==> src/rtl/bus_region_decoder.sv <==
// rtl/bus_region_decoder.sv - registered base/mask bus region decoder with wait-state ready handshake
module bus_region_decoder #(
  parameter int                ADDR_W      = 16,
  parameter int                NUM_REGIONS = 4,
  parameter int                WS_W        = 4,
  parameter logic [ADDR_W-1:0] R0_BASE     = 16'h0000,
  parameter logic [ADDR_W-1:0] R0_MASK     = 16'hF000,
  parameter int                R0_WS       = 0,
  parameter logic [ADDR_W-1:0] R1_BASE     = 16'hF000,
  parameter logic [ADDR_W-1:0] R1_MASK     = 16'hF000,
  parameter int                R1_WS       = 8
) (
  input  logic                   clk,
  input  logic                   rst_n,
  input  logic                   bus_valid,
  input  logic [ADDR_W-1:0]      address,
  input  logic                   cfg_we,
  input  logic [2:0]             cfg_idx,
  input  logic [ADDR_W-1:0]      cfg_base,
  input  logic [ADDR_W-1:0]      cfg_mask,
  input  logic [WS_W-1:0]        cfg_ws,
  input  logic                   cfg_en,
  output logic [NUM_REGIONS-1:0] cs,
  output logic                   bus_ready,
  output logic                   busy,
  output logic                   unmapped
);

  localparam int IDX_W = (NUM_REGIONS > 1) ? $clog2(NUM_REGIONS) : 1;

  typedef enum logic [1:0] {
    S_IDLE = 2'd0,
    S_WAIT = 2'd1,
    S_HOLD = 2'd2
  } state_t;

  logic [ADDR_W-1:0] r_base [NUM_REGIONS];
  logic [ADDR_W-1:0] r_mask [NUM_REGIONS];
  logic [WS_W-1:0]   r_ws   [NUM_REGIONS];
  logic              r_en   [NUM_REGIONS];

  state_t            r_state;
  logic [IDX_W-1:0]  r_idx;
  logic              r_mapped;
  logic [WS_W-1:0]   r_ws_cnt;

  state_t            w_state_nxt;
  logic [IDX_W-1:0]  w_idx_nxt;
  logic              w_mapped_nxt;
  logic [WS_W-1:0]   w_cnt_nxt;

  logic              w_hit;
  logic [IDX_W-1:0]  w_hit_idx;
  logic [WS_W-1:0]   w_hit_ws;

  // Region table: parameter defaults on reset, out-of-range indices never match a slot
  always_ff @(posedge clk or negedge rst_n) begin
    if (!rst_n) begin
      for (int i = 0; i < NUM_REGIONS; i++) begin
        if (i == 0) begin
          r_base[i] <= R0_BASE;
          r_mask[i] <= R0_MASK;
          r_ws[i]   <= WS_W'(R0_WS);
          r_en[i]   <= 1'b1;
        end else if (i == 1) begin
          r_base[i] <= R1_BASE;
          r_mask[i] <= R1_MASK;
          r_ws[i]   <= WS_W'(R1_WS);
          r_en[i]   <= 1'b1;
        end else begin
          r_base[i] <= '0;
          r_mask[i] <= '0;
          r_ws[i]   <= '0;
          r_en[i]   <= 1'b0;
        end
      end
    end else begin
      for (int i = 0; i < NUM_REGIONS; i++) begin
        if (cfg_we && (cfg_idx == 3'(i))) begin
          r_base[i] <= cfg_base;
          r_mask[i] <= cfg_mask;
          r_ws[i]   <= cfg_ws;
          r_en[i]   <= cfg_en;
        end
      end
    end
  end

  // Priority match: scan high to low so the lowest hitting index is left standing
  always_comb begin
    w_hit     = 1'b0;
    w_hit_idx = '0;
    w_hit_ws  = '0;
    for (int i = NUM_REGIONS - 1; i >= 0; i--) begin
      if (r_en[i] && ((address & r_mask[i]) == (r_base[i] & r_mask[i]))) begin
        w_hit     = 1'b1;
        w_hit_idx = IDX_W'(i);
        w_hit_ws  = r_ws[i];
      end
    end
  end

  // Access state, latched winner and wait-state counter
  always_ff @(posedge clk or negedge rst_n) begin
    if (!rst_n) begin
      r_state  <= S_IDLE;
      r_idx    <= '0;
      r_mapped <= 1'b0;
      r_ws_cnt <= '0;
    end else begin
      r_state  <= w_state_nxt;
      r_idx    <= w_idx_nxt;
      r_mapped <= w_mapped_nxt;
      r_ws_cnt <= w_cnt_nxt;
    end
  end

  // Next state: counter holds ws-1 on entry to WAIT so HOLD lands exactly ws cycles later
  always_comb begin
    w_state_nxt  = r_state;
    w_idx_nxt    = r_idx;
    w_mapped_nxt = r_mapped;
    w_cnt_nxt    = r_ws_cnt;
    case (r_state)
      S_IDLE: begin
        if (bus_valid) begin
          w_idx_nxt    = w_hit_idx;
          w_mapped_nxt = w_hit;
          if (!w_hit || (w_hit_ws == '0)) begin
            w_state_nxt = S_HOLD;
            w_cnt_nxt   = '0;
          end else begin
            w_state_nxt = S_WAIT;
            w_cnt_nxt   = w_hit_ws - WS_W'(1);
          end
        end
      end
      S_WAIT: begin
        if (!bus_valid) begin
          w_state_nxt = S_IDLE;
          w_cnt_nxt   = '0;
        end else if (r_ws_cnt == '0) begin
          w_state_nxt = S_HOLD;
        end else begin
          w_cnt_nxt = r_ws_cnt - WS_W'(1);
        end
      end
      S_HOLD: begin
        if (!bus_valid) begin
          w_state_nxt = S_IDLE;
        end
      end
      default: begin
        w_state_nxt = S_IDLE;
      end
    endcase
  end

  // One-hot chip select from the latched winner while an access is live
  always_comb begin
    cs = '0;
    for (int i = 0; i < NUM_REGIONS; i++) begin
      cs[i] = (r_state != S_IDLE) && r_mapped && (r_idx == IDX_W'(i));
    end
  end

  assign busy      = (r_state != S_IDLE);
  assign bus_ready = (r_state == S_HOLD);
  assign unmapped  = (r_state != S_IDLE) && !r_mapped;

endmodule

==> config.mk <==
export PLATFORM = ihp-sg13g2
export DESIGN_NAME = bus_region_decoder
export DESIGN_NICKNAME = d
export VERILOG_FILES = /design/src/rtl/bus_region_decoder.sv
export SDC_FILE = /design/constraint.sdc
export NUM_CORES = 1
export LEC_CHECK = 0
export BUFFER_PORTS_ARGS = -buffer_cell sg13g2_buf_1
export CAP_MARGIN = 5
export CORE_ASPECT_RATIO = 0.75
export CORE_MARGIN = 30
export CORE_UTILIZATION = 53
export DETAILED_ROUTE_END_ITERATION = 8
export GPL_ROUTABILITY_DRIVEN = 0
export GPL_TIMING_DRIVEN = 0
export PLACE_DENSITY = 0.79
export SETUP_SLACK_MARGIN = 0.02
export SYNTH_ARGS = -nofsm -noshare
export SYNTH_HDL_FRONTEND = slang
export SYNTH_SLANG_ARGS = --single-unit
==> constraint.sdc <==
create_clock -name clk -period 1.6 [get_ports clk]
set_clock_uncertainty 0.2 [all_clocks]
set_input_delay 0 -clock clk [delete_from_list [all_inputs] [get_ports clk]]
set_output_delay 0 -clock clk [all_outputs]
set_load 0.005 [all_outputs]
==> impl_metrics.json, run 1 <==
{
  "swShare": 0.193,
  "slew_headroom": 0.846,
  "seq_power_share": 0.534,
  "syn_to_final_growth_pct": 27.5,
  "grtUsagemetal4": 0.00128,
  "required_ps": 1640,
  "p_switching_w": 0.00242,
  "core_um2": 23800,
  "cts_root_buffer": "buf_8",
  "grt_pass1_wl_mm": 44.1,
  "grt_pass1_vias": 5769,
  "most-common-layout-cells": "dfrbpq_1 (155), buf_1 (133), mux2_1 (127)",
  "status": "finished with violations",
  "ir_drop_mv": 8.94,
  "die_area_um2": 46800,
  "combPwrFrac": 0.125,
  "hold_class": "in2reg",
  "cts_tree": "built",
  "setup_ws_ps": -536,
  "dp_hpwl_mm": 21.1,
  "fin_util": 0.692,
  "fmax_mhz": 468,
  "cts.clk_slew.worst_paths_ps": 20,
  "finalCritPeriodShare": 1.34,
  "placed_area_um2": 13700,
  "worst_pin_slew_ps": 387,
  "dr_wl_metal4_mm": 1.17,
  "final_nets": 866,
  "drc": 0,
  "multi_input_area_um2": 4960,
  "crit_chain": "xor2_1 -> a22oi_1 -> nand4_1 -> nor4_2 -> buf_1 -> nor2b_2 -> a221oi_1 -> buf_2 -> nor4_2 -> or2_1 -> o21ai_1",
  "cp-end-kind": "flip-flop",
  "dr.pass1.iters": 5,
  "wl_per_cell_um": 37.2,
  "yosys.area.top_type": "dfrbpq_1",
  "wirelength_mm": 30.0,
  "initial_utilization": 0.543,
  "netlist_instances": 565,
  "cp-start-kind": "flip-flop",
  "regArea_um2": 7690,
  "numClockSinks": 157,
  "cpMostUsedCell": "nor4_2",
  "use_metal3": 0.139,
  "drtIter0Drc": 332,
  "drv_fanout": 1,
  "worstSetupPathType": "reg2reg",
  "grt_overflow": 0,
  "setup_violations": 9,
  "final_cell_area_um2": 16400,
  "rsz0062_at_grt": "true",
  "max_cap_viol_count": 0,
  "fp.dieH_um": 195,
  "fin_crit_ps": 2140,
  "die_width_um": 240,
  "synthesis.area_um2": 12900,
  "cts-buffers-inserted": 49,
  "grt_util_metal2": 0.197,
  "p_leak_nw": 616,
  "htreeDepth": 5,
  "via_count": 5542,
  "internal_power_w": 0.0101,
  "ys_types": 28,
  "clockBufferDepth": 3,
  "num_rows": 35,
  "avgSynthCellArea_um2": 22.8,
  "ys_ff_latch": 157,
  "io_buffer_count": 65,
  "route.metal3.wl_mm": 13.7,
  "vias_per_cell": 6.87,
  "antenna_left": 0,
  "synth_area_leaders": "dfrbpq_1 (60%), mux2_1 (18%), xor2_1 (6.6%)",
  "rrSetupSlack_ps": -540,
  "cp_slowest_stage_delay_ps": 220,
  "arrival_ps": 2180,
  "fillers": 928,
  "crit_fanout": 4,
  "final_common_cell": "dfrbpq_1",
  "grt_max_degree": 17,
  "yosys_warnings": 1,
  "antenna_found_initial": 0,
  "yosysTopAreaCellShare": 0.597,
  "hold_violations": 0,
  "crit_slowest_cell": "nor4_2",
  "n_tap_cell": 0,
  "power_frac_clock": 0.342,
  "maxSlewViolCount": 0,
  "wirelength_metal2_mm": 15.1,
  "syn-num-nets": 625,
  "track_usage": 0.0829,
  "violations": "fanout limit, setup timing",
  "p_per_area_nw_per_um2": 765,
  "boundaryPins": 67,
  "clk_latency_ps": 370,
  "layout-drive-gt1-share": 0.110,
  "grt_busiest_layer": "Metal2",
  "ys_seq_area_frac": 0.597,
  "antenna_cells": 0
}
==> cell families (layout without fill, tap and decap cells) <==
family                    after synthesis  in the layout  synth area share
DFF                                   157            157             0.597
buffers and inverters                  45            287            0.0225
and+or+nand+nor                        96             96            0.0693
muxes                                 127            127             0.179
xor gates and xnor gates               65             65            0.0732
AOI/OAI and AO/OA                      75             75            0.0592
==> area by class of cell <==
class	instances	share of cell area
Timing Repair Buffer	191	0.120
Clock inverter	3	0.000994
Buffer	22	0.0102
Multi-Input combinational cell	363	0.302
Sequential cell	157	0.468
Inverter	22	0.00729
Clock buffer	49	0.0916
==> per-stage QoR <==
step	power, W	setup slack, ps	TNS, ps	hold WS, ps	instances
after floorplan	0.00754	-170	-799	-119	565
after global placement	0.00802	-2370	-369840	-4.15	630
after detailed placement	0.00806	-676	-12860	4.28	674
after CTS	0.0125	-369	-7660	3.25	800
after global routing	0.0129	-588	-3840	17.9	807
final	0.0126	-536	-3420	16.6	807
==> power groups by stage <==
stage	logic, W	clock network, W	registers (W)
2_1_floorplan	0.000921	0	0.00661
3_3_place_gp	0.00127	0	0.00675
3_5_place_dp	0.00134	0	0.00673
4_1_cts	0.00150	0.00428	0.00669
5_1_grt	0.00168	0.00446	0.00675
6_report	0.00157	0.00430	0.00671
==> final timing paths <==
kind	start	end	cells after the start
setup / recovery	r_base[35]$_DFFE_PN0P_	r_ws_cnt[0]$_DFFE_PN0P_	11
hold / removal	cfg_base[12]	r_base[44]$_DFFE_PN1P_	3
setup reg to reg	r_base[35]$_DFFE_PN0P_	r_ws_cnt[0]$_DFFE_PN0P_	11
hold reg to reg	r_en[2]$_DFFE_PN1P_	r_en[2]$_DFFE_PN1P_	2
max in group asynchronous	rst_n	r_mask[6]$_DFFE_PN0P_	5
min in group asynchronous	rst_n	r_mask[9]$_DFFE_PN0P_	3
==> critical path, delay by kind of cell (launching register included) <==
kind	cells	cell delay, ps
AOI/OAI and AO/OA	3	350
xor gates and xnor gates	1	110
buffers and inverters	2	250
DFF	1	190
and+or+nand+nor	5	910
==> synth_stat cells (all sizes together) <==
cell,instances
dfrbpq,157
mux2,127
xor2,59
o21ai,34
nand2,32
a22oi,28
buf,23
inv,22
nor3,13
nor4,11
nor2b,9
nand3,8
a21oi,6
nand4,6
nor2,6
xnor2,6
a221oi,4
a21o,3
and2,3
nand2b,3
and3,2
and4,1
or2,1
or3,1
==> metal layers <==
layer | share of wire | vias to the layer above
Metal1 | - | 2614
Metal2 | 0.50 | 2720
Metal3 | 0.46 | 204
Metal4 | 0.039 | 4
Metal5 | 0.0014 | -
==> state kept, by name, summed over array words and instances, names as in the netlist <==
register / flops
r_ws: 16
r_ws_cnt: 4
r_state: 2
r_base: 64
r_mapped: 1
r_mask: 64
r_en: 4
r_idx: 2
==> what timing repair did <==
item,4_1_cts,5_1_grt
pin swaps,15,13
hold buffers,54,0
setup buffers,21,7
setup endpoints to repair,9,78
gates resized for setup,10,25
hold endpoints to repair,157,0
(Power assumes the default switching activity.)
==> run 2, diff against run 1 <==
- HOLD_SLACK_MARGIN: unset -> 0.15
==> run 2 against run 1 <==
The run still ends with fanout limit, setup timing unresolved. Worst hold slack improved by 110 ps. Clock power increased by 3%. Sequential power increased by 0.6%. Combinational power increased by 64%. Sequential cell count unchanged. Die area unchanged. Largest cell class unchanged. Via count increased by 27%.
==> impl_metrics.json, run 2 (same netlist as run 1, synthesis figures left out) <==
{
  "setup_ws_ps": -563,
  "dp_hpwl_mm": 21.1,
  "via_count": 7039,
  "p_leak_nw": 528,
  "swShare": 0.213,
  "hold_violations": 0,
  "placed_area_um2": 13700,
  "finalCritPeriodShare": 1.35,
  "r2r_end": "r_ws_cnt[2]$_DFFE_PN0P_",
  "p_switching_w": 0.00293,
  "worst_pin_slew_ps": 406,
  "die_width_um": 240,
  "dp_slack_ps": -676,
  "min_to": "r_mask[0]$_DFFE_PN0P_",
  "combPwrFrac": 0.187,
  "io_buffer_count": 65,
  "grt_pass1_wl_mm": 52.8,
  "arrival_ps": 2200,
  "clk_latency_ps": 370,
  "final_nets": 1019,
  "clockBufferDepth": 3,
  "hold_class": "reg2reg",
  "reg_top3": "r_base: 64 flops, r_mask: 64 flops, r_ws: 16 flops",
  "internal_power_w": 0.0108,
  "worstSetupPathType": "reg2reg",
  "cp-start-kind": "flip-flop",
  "status": "finished with violations",
  "r2r_cells": 12,
  "wirelength_mm": 42.1,
  "whs_path_depth": 1,
  "cts_root_buffer": "buf_8",
  "final_cell_area_um2": 19000,
  "slew_headroom": 0.838,
  "vias_per_cell": 7.33,
  "numClockSinks": 157,
  "cts.clk_slew.worst_paths_ps": 30,
  "drv_fanout": 1,
  "most-common-layout-cells": "dlygate4sd3_1 (206), dfrbpq_1 (151), buf_1 (129)",
  "antenna_cells": 0,
  "fillers": 680,
  "fmax_mhz": 462,
  "antenna_found_initial": 0,
  "grt_pass1_vias": 6484,
  "ir_drop_mv": 9.41,
  "maxSlewViolCount": 0,
  "syn_to_final_growth_pct": 47.7,
  "cts-buffers-inserted": 49,
  "hold_start": "r_mask[0]$_DFFE_PN0P_",
  "max_cap_viol_count": 0,
  "n_tap_cell": 0,
  "drtIter0Drc": 808,
  "setup_violations": 54,
  "required_ps": 1640,
  "violations": "fanout limit, setup timing",
  "layout-drive-gt1-share": 0.106,
  "crit_fanout": 5,
  "rrSetupSlack_ps": -560,
  "initial_utilization": 0.543,
  "rsz0062_at_grt": "true",
  "wl_per_cell_um": 43.9,
  "p_per_area_nw_per_um2": 723,
  "htreeDepth": 5,
  "r2r_start": "r_base[41]$_DFFE_PN0P_",
  "seq_power_share": 0.490,
  "grt_overflow": 0,
  "fp.dieH_um": 195,
  "grt_max_degree": 17,
  "crit_path_start": "r_base[41]$_DFFE_PN0P_",
  "die_area_um2": 46800,
  "dr.pass1.iters": 5,
  "boundaryPins": 67,
  "drc": 0,
  "core_um2": 23800,
  "power_frac_clock": 0.323,
  "antenna_left": 0,
  "track_usage": 0.0998,
  "cts_tree": "built",
  "final_common_cell": "dlygate4sd3_1",
  "num_rows": 35,
  "cp-end-kind": "flip-flop",
  "fin_crit_ps": 2160
}
[run 2: worst max path at each step]
stage	slack, ps	endpoint	cells after the start
4_1_cts	-370	r_ws_cnt[0]$_DFFE_PN0P_	12
3_3_place_gp	-2370	r_base[11]$_DFFE_PN0P_	1
6_report	-560	r_ws_cnt[2]$_DFFE_PN0P_	12
5_1_grt	-680	r_ws_cnt[2]$_DFFE_PN0P_	13
3_5_place_dp	-680	r_ws_cnt[0]$_DFFE_PN0P_	11
2_1_floorplan	-170	r_ws_cnt[1]$_DFFE_PN0P_	10
[run 2: power by group through the flow]
stage / logic [W] / registers (W) / clock network [W]
2_1_floorplan: 0.000921 / 0.00661 / 0
5_1_grt: 0.00268 / 0.00679 / 0.00456
4_1_cts: 0.00200 / 0.00666 / 0.00428
3_5_place_dp: 0.00134 / 0.00673 / 0
6_report: 0.00257 / 0.00675 / 0.00444
3_3_place_gp: 0.00127 / 0.00675 / 0
[run 2: metal layers]
layer	vias up	routed length (um)	global-route usage
Metal5	-	200	0.00168
Metal4	20	4790	0.00915
Metal3	596	16900	0.151
Metal2	3495	20200	0.248
Metal1	2928	-	-
[run 2: critical path, cell delays in order, from the launching register on]
cell and delay (ps):
dfrbpq_2 180, xor2_1 110, a22oi_1 190, nand4_1 220, nor4_2 210, buf_2 170, buf_1 90, nor3_1 40
a221oi_1 170, buf_2 150, nor4_2 60, or2_1 140, o21ai_1 100
[run 2: final cells by class]
| cell class | instances | area, um2 | area share |
|---|---|---|---|
| Clock buffer | 49 | 1500 | 0.0790 |
| Multi-Input combinational cell | 363 | 4980 | 0.262 |
| Timing Repair Buffer | 344 | 4530 | 0.238 |
| Clock inverter | 3 | 16.3 | 0.000858 |
| Sequential cell | 157 | 7700 | 0.405 |
| Inverter | 22 | 120 | 0.00629 |
| Buffer | 22 | 178 | 0.00934 |
[run 2: metrics by stage]
stage / total power [W] / cells / hold WS, ps / util / TNS, ps
finish: 0.0138 / 960 / 122 / 0.801 / -9570
CTS: 0.0129 / 896 / -323 / 0.751 / -9740
global route: 0.0140 / 960 / 140 / 0.801 / -10030
global placement: 0.00802 / 630 / -4.15 / 0.562 / -369840
detailed placement: 0.00806 / 674 / 4.28 / 0.576 / -12860
floorplan: 0.00754 / 565 / -119 / - / -799
[run 2: repair_timing]
item,4_1_cts,5_1_grt
cloned,0,0
setup buffers,21,7
hold endpoints to repair,180,92
pin swaps,15,14
gates resized for setup,10,44
hold buffers,150,59
setup endpoints to repair,9,79
==> run 3, diff against run 2 <==
- CORE_UTILIZATION: 53 -> 55
- PLACE_DENSITY: 0.79 -> 0.78
- clock period: 1.6 -> 2.2 ns (I/O delays scaled with it)
==> run 3 against run 2 <==
The run still ends with fanout limit, setup timing unresolved. Register-to-register slack improved by 600 ps. Final area decreased by 0.75%. Global-route usage about the same. Wire length decreased by 5.4%.
==> impl_metrics.json, run 3 (same netlist as run 1, synthesis figures left out) <==
{
  "dr.pass1.iters": 4,
  "reg_top3": "r_base: 64 flops, r_mask: 64 flops, r_ws: 16 flops",
  "final_nets": 1020,
  "vias_per_cell": 7.09,
  "cts_tree": "built",
  "fin_crit_ps": 2230,
  "numClockSinks": 157,
  "r2r_start": "r_base[41]$_DFFE_PN0P_",
  "syn_to_final_growth_pct": 46.6,
  "maxSlewViolCount": 0,
  "violations": "fanout limit, setup timing",
  "cts.clk_slew.worst_paths_ps": 30,
  "slew_headroom": 0.838,
  "rrSetupSlack_ps": 40,
  "dp.cells": 673,
  "setup_violations": 3,
  "dp_hpwl_mm": 21.2,
  "status": "finished with violations",
  "hold_violations": 0,
  "most-common-layout-cells": "dlygate4sd3_1 (212), dfrbpq_1 (157), buf_1 (141)",
  "cts-buffers-inserted": 49,
  "required_ps": 2260,
  "whs_ps": 125,
  "via_count": 6810,
  "drc": 0,
  "min_to": "r_mask[26]$_DFFE_PN0P_",
  "p_per_area_nw_per_um2": 526,
  "io_buffer_count": 65,
  "grt_pass1_wl_mm": 50.2,
  "drtIter0Drc": 636,
  "worstSetupPathType": "in2reg",
  "n_tap_cell": 0,
  "core_um2": 23300,
  "ir_drop_mv": 32.5,
  "r2r_end": "r_ws_cnt[2]$_DFFE_PN0P_",
  "cp-start-kind": "primary input",
  "clockBufferDepth": 3,
  "arrival_ps": 2290,
  "fp.dieH_um": 193,
  "wl_per_cell_um": 41.4,
  "track_usage": 0.0994,
  "fin_cells": 961,
  "antenna_cells": 0,
  "cp-end-kind": "flip-flop",
  "layout-drive-gt1-share": 0.0718,
  "initial_utilization": 0.553,
  "grt_max_degree": 17,
  "boundaryPins": 67,
  "htreeDepth": 5,
  "die_width_um": 237,
  "antenna_left": 0,
  "hold_class": "reg2reg",
  "num_rows": 35,
  "grt_overflow": 0,
  "rsz0062_at_grt": "true",
  "finalCritPeriodShare": 1.01,
  "clk_latency_ps": 380,
  "whs_path_depth": 1,
  "fmax_mhz": 448,
  "die_area_um2": 45600,
  "final_common_cell": "dlygate4sd3_1",
  "drv_fanout": 1,
  "wirelength_mm": 39.8,
  "hold_start": "r_mask[26]$_DFFE_PN0P_",
  "setup_ws_ps": -32.6,
  "r2r_cells": 13,
  "grt_pass1_vias": 6298,
  "p_leak_nw": 508,
  "fillers": 646,
  "worst_pin_slew_ps": 406,
  "max_cap_viol_count": 0,
  "cts_root_buffer": "buf_8",
  "crit_fanout": 8,
  "antenna_found_initial": 0
}
[run 3: cell count changes in the layout (fill, tap and decap cells not counted), sizes merged]
| cell | before | now |
|---|---|---|
| buf | 208 | 204 |
| dlygate4sd3 | 206 | 212 |
| dlygate4sd2 | 1 | 0 |
[run 3: layer usage]
metal	wire [um]	global-route usage	vias up
Metal1	-	-	2931
Metal2	19300	0.251	3365
Metal3	16300	0.153	504
Metal4	4100	0.00483	10
Metal5	108	0	-
[run 3: worst max-delay path by stage]
stage	start	end	slack [ps]	depth (start not counted)
after floorplan	r_base[61]$_DFFE_PN0P_	r_ws_cnt[1]$_DFFE_PN0P_	430	10
after global placement	rst_n	r_base[25]$_DFFE_PN0P_	-1820	1
after detailed placement	r_base[52]$_DFFE_PN0P_	r_ws_cnt[2]$_DFFE_PN0P_	-140	11
after CTS	cfg_we	r_base[53]$_DFFE_PN0P_	20	9
after global routing	r_base[40]$_DFFE_PN0P_	r_ws_cnt[2]$_DFFE_PN0P_	-30	13
final	cfg_we	r_base[53]$_DFFE_PN0P_	-30	9
[run 3: critical path: stages]
cell and delay (ps):
dlygate4sd3_1 350, buf_1 80, nand2b_1 180, nor3_1 170
dlygate4sd3_1 510, buf_1 210, buf_4 220, mux2_1 190
dlygate4sd3_1 380
[run 3: cell type report]
class	count	area [um2]	area share
sequential	157	7690	0.407
multi-input combinational	363	4910	0.260
timing repair buffer	344	4480	0.237
clock buffer	49	1500	0.0796
buffer	23	172	0.00913
inverter	22	120	0.00634
clock inverter	3	16.3	0.000865
[run 3: where the power goes]
group | switching, W | internal (W)
clock network | 0.00104 | 0.00216
registers | 0.000281 | 0.00463
logic | 0.000728 | 0.00109
total | 0.00205 | 0.00788
[run 3: through the flow]
stage,area (um2),TNS (ps),setup WS (ps),util,total power [W]
3_5_place_dp,13700,-502,-136,0.587,0.00587
5_1_grt,18900,-80.2,-34.6,0.810,0.0102
4_1_cts,17700,0,21.1,0.760,0.00940
3_3_place_gp,13400,-277200,-1820,0.573,0.00583
6_report,18900,-67.9,-32.6,0.810,0.00993
2_1_floorplan,12900,0,427,-,0.00548
[run 3: what timing repair did]
action	in CTS	in global routing
endpoints found under the setup margin	6	8
pin swaps	4	13
gates resized for setup	1	5
hold endpoints to repair	203	76
hold buffers	149	63
setup buffers	11	13
